<file path="config.mk">
export PLATFORM = asap7
export DESIGN_NAME = mem_port_arbiter
export DESIGN_NICKNAME = d
export VERILOG_FILES = /design/src/rtl/mem_port_arbiter.sv
export SDC_FILE = /design/constraint.sdc
export NUM_CORES = 1
export LEC_CHECK = 0
export ABC_AREA = 1
export BUFFER_PORTS_ARGS = -buffer_cell BUFx2_ASAP7_75t_R
export CAP_MARGIN = 25
export CELL_PAD_IN_SITES_DETAIL_PLACEMENT = 1
export CELL_PAD_IN_SITES_GLOBAL_PLACEMENT = 1
export CORE_MARGIN = 1.2
export CORE_UTILIZATION = 30
export CORNER = BC
export DETAILED_ROUTE_END_ITERATION = 8
export GPL_ROUTABILITY_DRIVEN = 0
export PLACE_DENSITY_LB_ADDON = 0.1
export SLEW_MARGIN = 20
export SYNTH_ARGS = -nofsm -noshare
export SYNTH_HDL_FRONTEND = slang
export SYNTH_SLANG_ARGS = --single-unit
</file>
<file path="constraint.sdc">
# times in ps, capacitances in fF
create_clock -name CLK -period 253 [get_ports CLK]
set_clock_uncertainty 10 [all_clocks]
set_input_delay 37.95 -clock CLK [delete_from_list [all_inputs] [get_ports CLK]]
set_output_delay 37.95 -clock CLK [all_outputs]
set_load 0.5 [all_outputs]
</file>
<file path="src/rtl/mem_port_arbiter.sv">
// Round-robin arbiter sharing one block memory between the I-cache and D-cache miss paths.
// One memory transaction at a time, with busywait handshakes on both sides and a watchdog.
module mem_port_arbiter #(
  parameter int ADDR_WIDTH     = 28,
  parameter int BLOCK_WIDTH    = 128,
  parameter int TIMEOUT_CYCLES = 64
) (
  input  logic                   CLK,
  input  logic                   RESET,
  input  logic                   I_READ,
  input  logic [ADDR_WIDTH-1:0]  I_ADDRESS,
  output logic [BLOCK_WIDTH-1:0] I_READDATA,
  output logic                   I_BUSYWAIT,
  input  logic                   D_READ,
  input  logic                   D_WRITE,
  input  logic [ADDR_WIDTH-1:0]  D_ADDRESS,
  input  logic [BLOCK_WIDTH-1:0] D_WRITEDATA,
  output logic [BLOCK_WIDTH-1:0] D_READDATA,
  output logic                   D_BUSYWAIT,
  output logic                   MEM_READ,
  output logic                   MEM_WRITE,
  output logic [ADDR_WIDTH-1:0]  MEM_ADDRESS,
  output logic [BLOCK_WIDTH-1:0] MEM_WRITEDATA,
  input  logic [BLOCK_WIDTH-1:0] MEM_READDATA,
  input  logic                   MEM_BUSYWAIT,
  output logic                   GRANT_D,
  output logic                   TIMEOUT_ERR
);

  localparam int WDOG_WIDTH = (TIMEOUT_CYCLES > 2) ? $clog2(TIMEOUT_CYCLES) : 1;
  localparam logic [WDOG_WIDTH-1:0] WDOG_LIMIT = WDOG_WIDTH'(TIMEOUT_CYCLES - 1);

  typedef enum logic [1:0] {
    IDLE = 2'd0,
    BUSY = 2'd1,
    DONE = 2'd2
  } state_t;

  state_t                state;
  logic                  last_grant_d;
  logic                  seen_busy;
  logic [WDOG_WIDTH-1:0] wdog;

  logic i_req;
  logic d_req;
  logic pick_d;
  logic complete;

  assign i_req  = I_READ;
  assign d_req  = D_READ | D_WRITE;
  // On a tie the side that was not served last wins.
  assign pick_d = d_req & (~i_req | ~last_grant_d);

  // Completion needs a busy phase first, so a stale low busywait cannot end a transaction early.
  assign complete = seen_busy & ~MEM_BUSYWAIT;

  assign I_BUSYWAIT = i_req & ~((state == DONE) & ~GRANT_D);
  assign D_BUSYWAIT = d_req & ~((state == DONE) &  GRANT_D);

  always_ff @(posedge CLK or negedge RESET) begin
    if (!RESET) begin
      state         <= IDLE;
      last_grant_d  <= 1'b0;
      seen_busy     <= 1'b0;
      wdog          <= '0;
      MEM_READ      <= 1'b0;
      MEM_WRITE     <= 1'b0;
      MEM_ADDRESS   <= '0;
      MEM_WRITEDATA <= '0;
      I_READDATA    <= '0;
      D_READDATA    <= '0;
      GRANT_D       <= 1'b0;
      TIMEOUT_ERR   <= 1'b0;
    end else begin
      case (state)
        IDLE: begin
          if (i_req | d_req) begin
            GRANT_D   <= pick_d;
            seen_busy <= 1'b0;
            wdog      <= '0;
            state     <= BUSY;
            if (pick_d) begin
              // Read and write together is a write-back.
              MEM_WRITE     <= D_WRITE;
              MEM_READ      <= ~D_WRITE;
              MEM_ADDRESS   <= D_ADDRESS;
              MEM_WRITEDATA <= D_WRITEDATA;
            end else begin
              MEM_WRITE   <= 1'b0;
              MEM_READ    <= 1'b1;
              MEM_ADDRESS <= I_ADDRESS;
            end
          end
        end

        BUSY: begin
          if (MEM_BUSYWAIT) begin
            seen_busy <= 1'b1;
          end
          if (complete) begin
            if (MEM_READ) begin
              if (GRANT_D) begin
                D_READDATA <= MEM_READDATA;
              end else begin
                I_READDATA <= MEM_READDATA;
              end
            end
            MEM_READ     <= 1'b0;
            MEM_WRITE    <= 1'b0;
            last_grant_d <= GRANT_D;
            state        <= DONE;
          end else if (wdog == WDOG_LIMIT) begin
            // The memory never answered: release the requester with an all-zero block.
            TIMEOUT_ERR <= 1'b1;
            if (GRANT_D) begin
              D_READDATA <= '0;
            end else begin
              I_READDATA <= '0;
            end
            MEM_READ  <= 1'b0;
            MEM_WRITE <= 1'b0;
            state     <= DONE;
          end else begin
            wdog <= wdog + WDOG_WIDTH'(1);
          end
        end

        DONE: begin
          state <= IDLE;
        end

        default: begin
          state <= IDLE;
        end
      endcase
    end
  end

endmodule

</file>
==> flow_summary.json, run 1 <==
{
  "drv_cap": 0,
  "instances_no_fill": 4824,
  "grt_max_degree": 95,
  "totalWireLength_mm": 12.24,
  "die_h_um": 35.94,
  "cts_max_level": 1,
  "port_buffers": 735,
  "placed_cell_area_um2": 418.1,
  "syn-cell-area_um2": 337.4,
  "finalSetupViolCount": 0,
  "worstPathArrival_ps": 302,
  "vias": 30260,
  "clkTransAtPathRegs_ps": 14,
  "yosys.area.top_type_share": 0.4786,
  "worstSetupPathType": "flop to flop",
  "drt_iter0_markers": 491,
  "drive_gt1_frac": 0.4595,
  "max_freq_ghz": 4.058,
  "vias_per_cell": 6.274,
  "r2r_cells": 6,
  "synth_top_area_cell": "DFFASRHQNx1",
  "setup_ws_ps": 6.586,
  "cts_tree": "built",
  "utilization": 0.4558,
  "path_max_fanout": 26,
  "overflow": 0,
  "synth_area_leaders": "DFFASRHQNx1 (48%), NAND3x1 (12%), OAI21x1 (10%)",
  "rows": 123,
  "synth_fa_ha_area_frac": 0,
  "finalCriticalPeriod_ps": 246.4,
  "grt_use_m4": 0.03802,
  "cts_root_buf": "BUFx8",
  "slew_violations": 0,
  "dp_hpwl_mm": 8.556,
  "rsz0062_at_grt": "no",
  "ys_warn_count": 1,
  "area_growth_pct": 50.19,
  "max_slew.worst_pin.slew_ps": 209.4,
  "ioPinCount": 736,
  "ir_drop_uv": 8230,
  "dieArea_um2": 1292,
  "crit_chain": "NOR2x2 -> AO21x2 -> BUFx6f -> BUFx6f -> OAI21x1 -> NAND2x1",
  "cts_buffers": 27,
  "drc_errors": 0,
  "grt-busiest-layer": "M2",
  "clock_latency_ps": 76,
  "p_leak_nw": 251.0,
  "yosys.area_share.xor_xnor": 0.0004753,
  "clk_path_buf_depth": 3,
  "seq_area_frac_synth": 0.4786,
  "die_w_um": 35.94,
  "floorplan.initialDensity": 0.3035,
  "power_density_nw_per_um2": 29910,
  "hold_ws_ps": 3.394,
  "grt_pass1_wl_mm": 17.23,
  "min_period_over_period": 0.9740,
  "fin_tns_setup_ps": 0,
  "endpoint_kind": "flop",
  "cts_sinks": 426,
  "grt_usage": 0.1055,
  "total_power_mw": 15.16,
  "synthSimpleGateAreaFrac": 0.2732,
  "crit_slowest_cell": "DFFASRHQNx1",
  "gr-usage-m3": 0.2116,
  "grt_pass1_vias": 27860,
  "nets": 4814,
  "diodes": 0,
  "dpl.cell_count": 3733,
  "max_stage_delay_ps": 50,
  "ant_nets": 0,
  "use_m2": 0.2414,
  "fillers": 7694,
  "core_area_um2": 1112,
  "whs_path_depth": 6,
  "start_kind": "flop",
  "yosys_register_bits": 426,
  "slew_headroom": 0.3457,
  "synth_cells": 2331,
  "syn_area_per_cell_um2": 0.1448,
  "synth_compound_area_frac": 0.1516,
  "path_common_cell": "BUFx6f",
  "synth_cell_type_count": 24,
  "cp.required_ps": 309,
  "final_cell_mix": "BUFx2 (1774), DFFASRHQNx1 (426), TIEHIx1 (426), INVx1 (426), OAI21x1 (295)",
  "dr.pass1.iters": 3,
  "wl_per_cell_um": 2.536,
  "hold_violations": 0,
  "synth_comb_area_leader": "simple AND/OR/NAND/NOR gates",
  "stdcell_area_um2": 506.8,
  "worst_hold_path_type": "primary input to flop",
  "layout_commonest_cell": "BUFx2",
  "pre_cts_slack_ps": 20.40,
  "outcome": "completed"
}
==> power by group <==
part | total (mW) | leakage (nW) | internal [mW] | switching (mW)
Clock | 2.24 | 11.4 | 1.25 | 0.993
Combinational | 8.49 | 193 | 3.67 | 4.83
Sequential | 4.42 | 46.3 | 3.84 | 0.581
==> cells by family (layout without fill, tap and decap cells) <==
| group | Yosys count | after routing |
|---|---|---|
| simple gates | 837 | 837 |
| flops | 426 | 426 |
| other cells | 1 | 426 |
| compound gates | 465 | 465 |
| buf+inv | 601 | 2361 |
| xor+xnor | 1 | 1 |
==> path summary, 6_finish.rpt <==
path	slack [ps]	endpoint	start
setup / recovery	7	D_READDATA[26]	seen_busy
hold / removal	3	MEM_ADDRESS[27]	I_ADDRESS[27]
setup reg to reg	7	D_READDATA[26]	seen_busy
hold reg to reg	29	MEM_WRITE	MEM_WRITE
max in group asynchronous	152	D_READDATA[33]	RESET
min in group asynchronous	10	MEM_ADDRESS[8]	RESET
==> routing by layer <==
layer / vias to the layer above / routed length [µm]
M5: 0 / 472
M3: 1817 / 5854
M6: 0 / 0
M4: 393 / 1304
M1: 11070 / -
M2: 16990 / 4604
M7: - / 0
==> sequential cells by signal (all words and copies together), names as in the netlist, 2 cells and up <==
register       count
D_READDATA       128
I_READDATA       128
MEM_WRITEDATA    128
MEM_ADDRESS       28
wdog               6
state              2
==> cells in the mapped netlist (all sizes together) <==
library cell and number:
AO21 133, NAND3 257, AND2 129, XOR2 1
NOR2 170, OR2 2, AO22 1, AOI21 6
OA21 2, BUF 169, DFFASRHQN 426, OAI21 295
TIEHI 1, AND3 2, OAI22 28, NAND2 277
INV 432
==> worst max-delay path, delay by kind of cell, from the launching register on <==
kind	cells	cell delay [ps]
AOI/OAI and AO/OA	2	49
buffers and inverters	2	51
DFF	1	50
and+or+nand+nor	2	23
==> what timing repair did <==
action / CTS / global route
hold buffers: 758 / 280
resized for setup: 0 / 10
setup endpoints to repair: 0 / 31
hold endpoints to repair: 521 / 233
setup buffers: 0 / 2
==> final cells by class <==
cell class	count	area, µm²	area share
Clock buffer	42	11.05	0.02181
Clock inverter	7	0.6998	0.001381
Inverter	432	19.01	0.03751
Multi-Input combinational cell	1303	144.2	0.2845
Sequential cell	426	161.5	0.3186
Tap cell	308	8.981	0.01772
Tie cell	426	18.63	0.03677
Timing Repair Buffer	1880	142.8	0.2817
No activity file was read; power rests on OpenSTA's default activity.
==> inputs of run 2 (changes only) <==
Settings changed: CTS_BUF_LIST set to BUFx4_ASAP7_75t_R BUFx8_ASAP7_75t_R, SETUP_SLACK_MARGIN set to 10.0.
==> flow_summary.json, run 2 (synthesized netlist as in run 1, its figures left out) <==
{
  "cts_buffers": 54,
  "hold_violations": 0,
  "dieArea_um2": 1292,
  "stdcell_area_um2": 495.4,
  "fillers": 7579,
  "rows": 123,
  "max_freq_ghz": 4.167,
  "core_area_um2": 1112,
  "slew_headroom": 0.3516,
  "outcome": "completed",
  "endpoint_kind": "flop",
  "top_regs": "D_READDATA: 128 flops, I_READDATA: 128 flops, MEM_WRITEDATA: 128 flops",
  "area_growth_pct": 46.81,
  "placed_cell_area_um2": 418.1,
  "die_h_um": 35.94,
  "cts_max_level": 2,
  "vias": 29430,
  "clk_path_buf_depth": 3,
  "drc_errors": 0,
  "dr.pass1.iters": 4,
  "worstPathArrival_ps": 284,
  "clock_latency_ps": 70,
  "internal-power_mw": 8.832,
  "cts_root_buf": "BUFx8",
  "whs_path_depth": 5,
  "grt_usage": 0.1070,
  "dp_hpwl_mm": 8.556,
  "nets": 4637,
  "ioPinCount": 736,
  "drive_gt1_frac": 0.4399,
  "vias_per_cell": 6.308,
  "clockPowerShare": 0.156,
  "min_period_over_period": 0.9486,
  "cts_tree": "built",
  "finalCriticalPeriod_ps": 240.0,
  "overflow": 0,
  "ir_drop_uv": 8403,
  "grt_pass1_vias": 28280,
  "slew_violations": 0,
  "finalSetupViolCount": 0,
  "totalWireLength_mm": 11.91,
  "pre_cts_slack_ps": 20.40,
  "p_leak_nw": 243.3,
  "total_power_mw": 15.13,
  "fin_tns_setup_ps": 0,
  "r2r_cells": 8,
  "multi_input_area_um2": 145.0,
  "start_kind": "flop",
  "worst_hold_path_type": "primary input to flop",
  "clkTransAtPathRegs_ps": 12,
  "die_w_um": 35.94,
  "cts_sinks": 426,
  "rsz0062_at_grt": "yes",
  "pwr-share-comb": 0.551,
  "drv_cap": 0,
  "sw_frac_of_total": 0.4161,
  "path_max_fanout": 19,
  "power_density_nw_per_um2": 30530,
  "seqCellArea_um2": 161.5,
  "diodes": 0,
  "seq_power_share": 0.292,
  "cp.required_ps": 297,
  "worstSetupPathType": "flop to flop",
  "final_cell_mix": "BUFx2 (1565), DFFASRHQNx1 (426), TIEHIx1 (426), INVx1 (426), OAI21x1 (295)",
  "setup_ws_ps": 13.00,
  "max_slew.worst_pin.slew_ps": 207.5,
  "grt_pass1_wl_mm": 17.39,
  "drt_iter0_markers": 447,
  "layout_commonest_cell": "BUFx2",
  "wl_per_cell_um": 2.552,
  "grt_max_degree": 95,
  "floorplan.initialDensity": 0.3035,
  "ant_nets": 0,
  "switchingPower_mw": 6.294,
  "port_buffers": 735
}
==> run 2: cell types whose count changed in the layout (fill, tap and decap cells not counted), sizes merged <==
cell / change
INV: -4
BUF: -154
==> run 2: path summary, 6_finish.rpt <==
check	start	endpoint	slack, ps
setup / recovery	state[0]	D_READDATA[9]	13
hold / removal	D_WRITEDATA[119]	MEM_WRITEDATA[119]	6
setup reg to reg	state[0]	D_READDATA[9]	13
hold reg to reg	MEM_WRITE	MEM_WRITE	29
max in group asynchronous	RESET	I_READDATA[33]	145
min in group asynchronous	RESET	MEM_ADDRESS[8]	18
==> run 2: critical path, stage by stage, from the launching register on <==
cell and delay (ps):
DFFASRHQNx1 44, INVx1 15, AND2x4 22, INVx2 11, AOI21x1 16, BUFx6f 25, BUFx3 39, NAND3x1 13
NAND2x1 11
==> run 2: final cells by class <==
cell class,count,area share
flip-flops and latches,426,0.3260
repair buffers,1676,0.2583
clock inverters,3,0.0003532
tie cells,426,0.03761
multi-input cells,1303,0.2927
clock buffers,92,0.02852
inverters,432,0.03838
well taps,308,0.01813
==> run 2: stage by stage <==
| step | util | hold WS [ps] | std cells |
|---|---|---|---|
| floorplan | - | 11.05 | 2756 |
| global placement | 0.3761 | 28.70 | 3733 |
| detailed placement | 0.3761 | 28.72 | 3733 |
| CTS | 0.4392 | -35.27 | 4594 |
| global route | 0.4455 | 0.09846 | 4666 |
| finish | 0.4455 | 6.272 | 4666 |
==> run 2: per-layer routing <==
metal  track usage  vias up  wire, µm
M7               0        -         0
M6               0        0         0
M5         0.02872        0       528
M4         0.04145      444      1221
M3          0.2119     1690      5605
M2          0.2425    16570      4551
M1               -    10730         -
==> run 2: power by group through the flow <==
stage               logic [mW]  clock network [mW]  registers (mW)
CTS                       8.29                2.41            4.42
detailed placement        7.42                   0            4.47
floorplan                 5.05                   0            4.39
finish                    8.34                2.37            4.42
global placement          7.37                   0            4.46
global route              8.77                2.50            4.48
==> run 2: what timing repair did <==
action / in CTS / in global routing
hold endpoints to repair: 472 / 36
hold buffers: 766 / 65
gates resized for setup: 0 / 25
setup buffers: 0 / 5
endpoints found under the setup margin: 0 / 109
==> inputs of run 3 (changes only) <==
--- a/config.mk
+++ b/config.mk
@@ -12,3 +12,2 @@
 export CELL_PAD_IN_SITES_GLOBAL_PLACEMENT = 1
-export CORE_MARGIN = 1.2
 export CORE_UTILIZATION = 30
==> constraint.sdc (replaced) <==
# times in ps, capacitances in fF
create_clock -name CLK -period 253 [get_ports CLK]
set_clock_uncertainty 10 [all_clocks]
set_input_delay 25.3 -clock CLK [delete_from_list [all_inputs] [get_ports CLK]]
set_output_delay 25.3 -clock CLK [all_outputs]
set_load 0.5 [all_outputs]
==> flow_summary.json, run 3 (synthesized netlist as in run 1, its figures left out) <==
{
  "hold_violations": 0,
  "vias": 31430,
  "grt_max_degree": 98,
  "crit_chain": "NOR2x2 -> BUFx3 -> NAND3x1 -> AOI21x1 -> BUFx6f -> BUFx10 -> NAND3x1 -> NAND2x1",
  "clk_path_buf_depth": 3,
  "worstSetupPathType": "flop to flop",
  "pre_cts_slack_ps": 19.05,
  "ir_drop_uv": 7635,
  "worst-path-buf-inv": 3,
  "nets": 5035,
  "instances_no_fill": 5063,
  "clkTransAtPathRegs_ps": 12,
  "path_common_cell": "NAND3x1",
  "rr_startpoint": "wdog[1]",
  "dieArea_um2": 1263,
  "cts_tree": "built",
  "ioPinCount": 736,
  "hold_ws_ps": 5.907,
  "fin_tns_setup_ps": 0,
  "vias_per_cell": 6.208,
  "start_kind": "flop",
  "setup_ws_ps": 8.517,
  "grt_usage": 0.1055,
  "overflow": 0,
  "finalSetupViolCount": 0,
  "cts_root_buf": "BUFx8",
  "rows": 123,
  "final_cell_mix": "BUFx2 (1941), DFFASRHQNx1 (426), TIEHIx1 (426), INVx1 (426), OAI21x1 (295)",
  "drv_cap": 0,
  "diodes": 0,
  "cts_sinks": 426,
  "crit_family": "buffers and inverters",
  "min_period_over_period": 0.9663,
  "worstPathArrival_ps": 299,
  "wl_per_cell_um": 2.445,
  "drc_errors": 0,
  "dp_hpwl_mm": 8.026,
  "cts_buffers": 55,
  "port_buffers": 735,
  "totalWireLength_mm": 12.38,
  "slew_headroom": 0.4625,
  "cts_max_level": 2,
  "top_regs": "D_READDATA: 128 flops, I_READDATA: 128 flops, MEM_WRITEDATA: 128 flops",
  "max_freq_ghz": 4.090,
  "core_area_um2": 1112,
  "grt_pass1_vias": 28500,
  "worst_hold_path_type": "primary input to flop",
  "p_leak_nw": 264.2,
  "cp.required_ps": 307,
  "path_max_fanout": 28,
  "grt_pass1_wl_mm": 16.84,
  "fillers": 7977,
  "power_density_nw_per_um2": 29190,
  "worstHoldStart": "D_ADDRESS[14]",
  "outcome": "completed",
  "endpoint_kind": "flop",
  "dr.pass1.iters": 4,
  "max_slew.worst_pin.slew_ps": 172.0,
  "wl_m2_mm": 4.611,
  "floorplan.initialDensity": 0.3035,
  "crit_slowest_cell": "DFFASRHQNx1",
  "dpl.cell_count": 3739,
  "area_growth_pct": 55.49,
  "total_power_mw": 15.32,
  "ant_nets": 0,
  "dr_wl_m4_mm": 1.263,
  "rsz0062_at_grt": "no",
  "die_w_um": 35.54,
  "finalCriticalPeriod_ps": 244.5,
  "wl_m3_mm": 6.013,
  "drive_gt1_frac": 0.4866,
  "critPathLaunch": "wdog[1]",
  "die_h_um": 35.54,
  "layout_commonest_cell": "BUFx2",
  "slew_violations": 0,
  "clock_latency_ps": 71,
  "max_stage_delay_ps": 51,
  "drt_iter0_markers": 601
}
[run 3: layout make-up]
class / instances / area (µm²) / share of cell area
timing repair buffer: 2073 / 157.3 / 0.2999
clock buffer: 90 / 14.00 / 0.02668
tap: 308 / 8.981 / 0.01712
multi-input combinational: 1303 / 144.8 / 0.2760
clock inverter: 5 / 0.4082 / 0.0007781
sequential: 426 / 161.5 / 0.3078
inverter: 432 / 19.03 / 0.03626
tie: 426 / 18.63 / 0.03551
[run 3: repair_timing]
action	CTS	global route
setup endpoints to repair	0	170
setup buffers	0	19
gates resized for setup	0	33
hold buffers	769	438
endpoints found under the hold margin	504	211
[run 3: worst min-delay path, delay by kind of cell]
family | cells | cell delay, ps
buffers and inverters | 5 | 60
and+or+nand+nor | 1 | 6
AOI/OAI and AO/OA | 1 | 5
[run 3: per-stage QoR]
step	utilization	instance area (µm²)
after global placement	0.3760	418.0
final	0.4719	524.7
after global routing	0.4719	524.7
after floorplan	-	356.0
after CTS	0.4393	488.5
after detailed placement	0.3760	418.0
[run 3: layer usage]
layer	GRT usage	up-vias	share of wire
M1	-	11530	-
M2	0.2393	17610	0.37
M3	0.2110	1831	0.49
M4	0.03897	460	0.10
M5	0.02779	2	0.040
M6	0	0	0
M7	0	-	0
[run 3: final timing paths]
| kind | depth (start not counted) | slack [ps] | end |
|---|---|---|---|
| min in group asynchronous | 6 | 20 | MEM_WRITEDATA[84] |
| min reg2reg | 1 | 29 | MEM_ADDRESS[27] |
| max reg2reg | 8 | 9 | D_READDATA[117] |
| max in group asynchronous | 8 | 127 | MEM_ADDRESS[8] |
| min | 7 | 6 | MEM_ADDRESS[14] |
| max | 8 | 9 | D_READDATA[117] |
[run 3: power by group]
| part | switching, mW | internal [mW] | total (mW) | leakage [nW] |
|---|---|---|---|---|
| Sequential | 0.582 | 3.85 | 4.43 | 46.3 |
| Combinational | 4.85 | 3.65 | 8.50 | 206 |
| Clock | 0.984 | 1.40 | 2.39 | 12.2 |
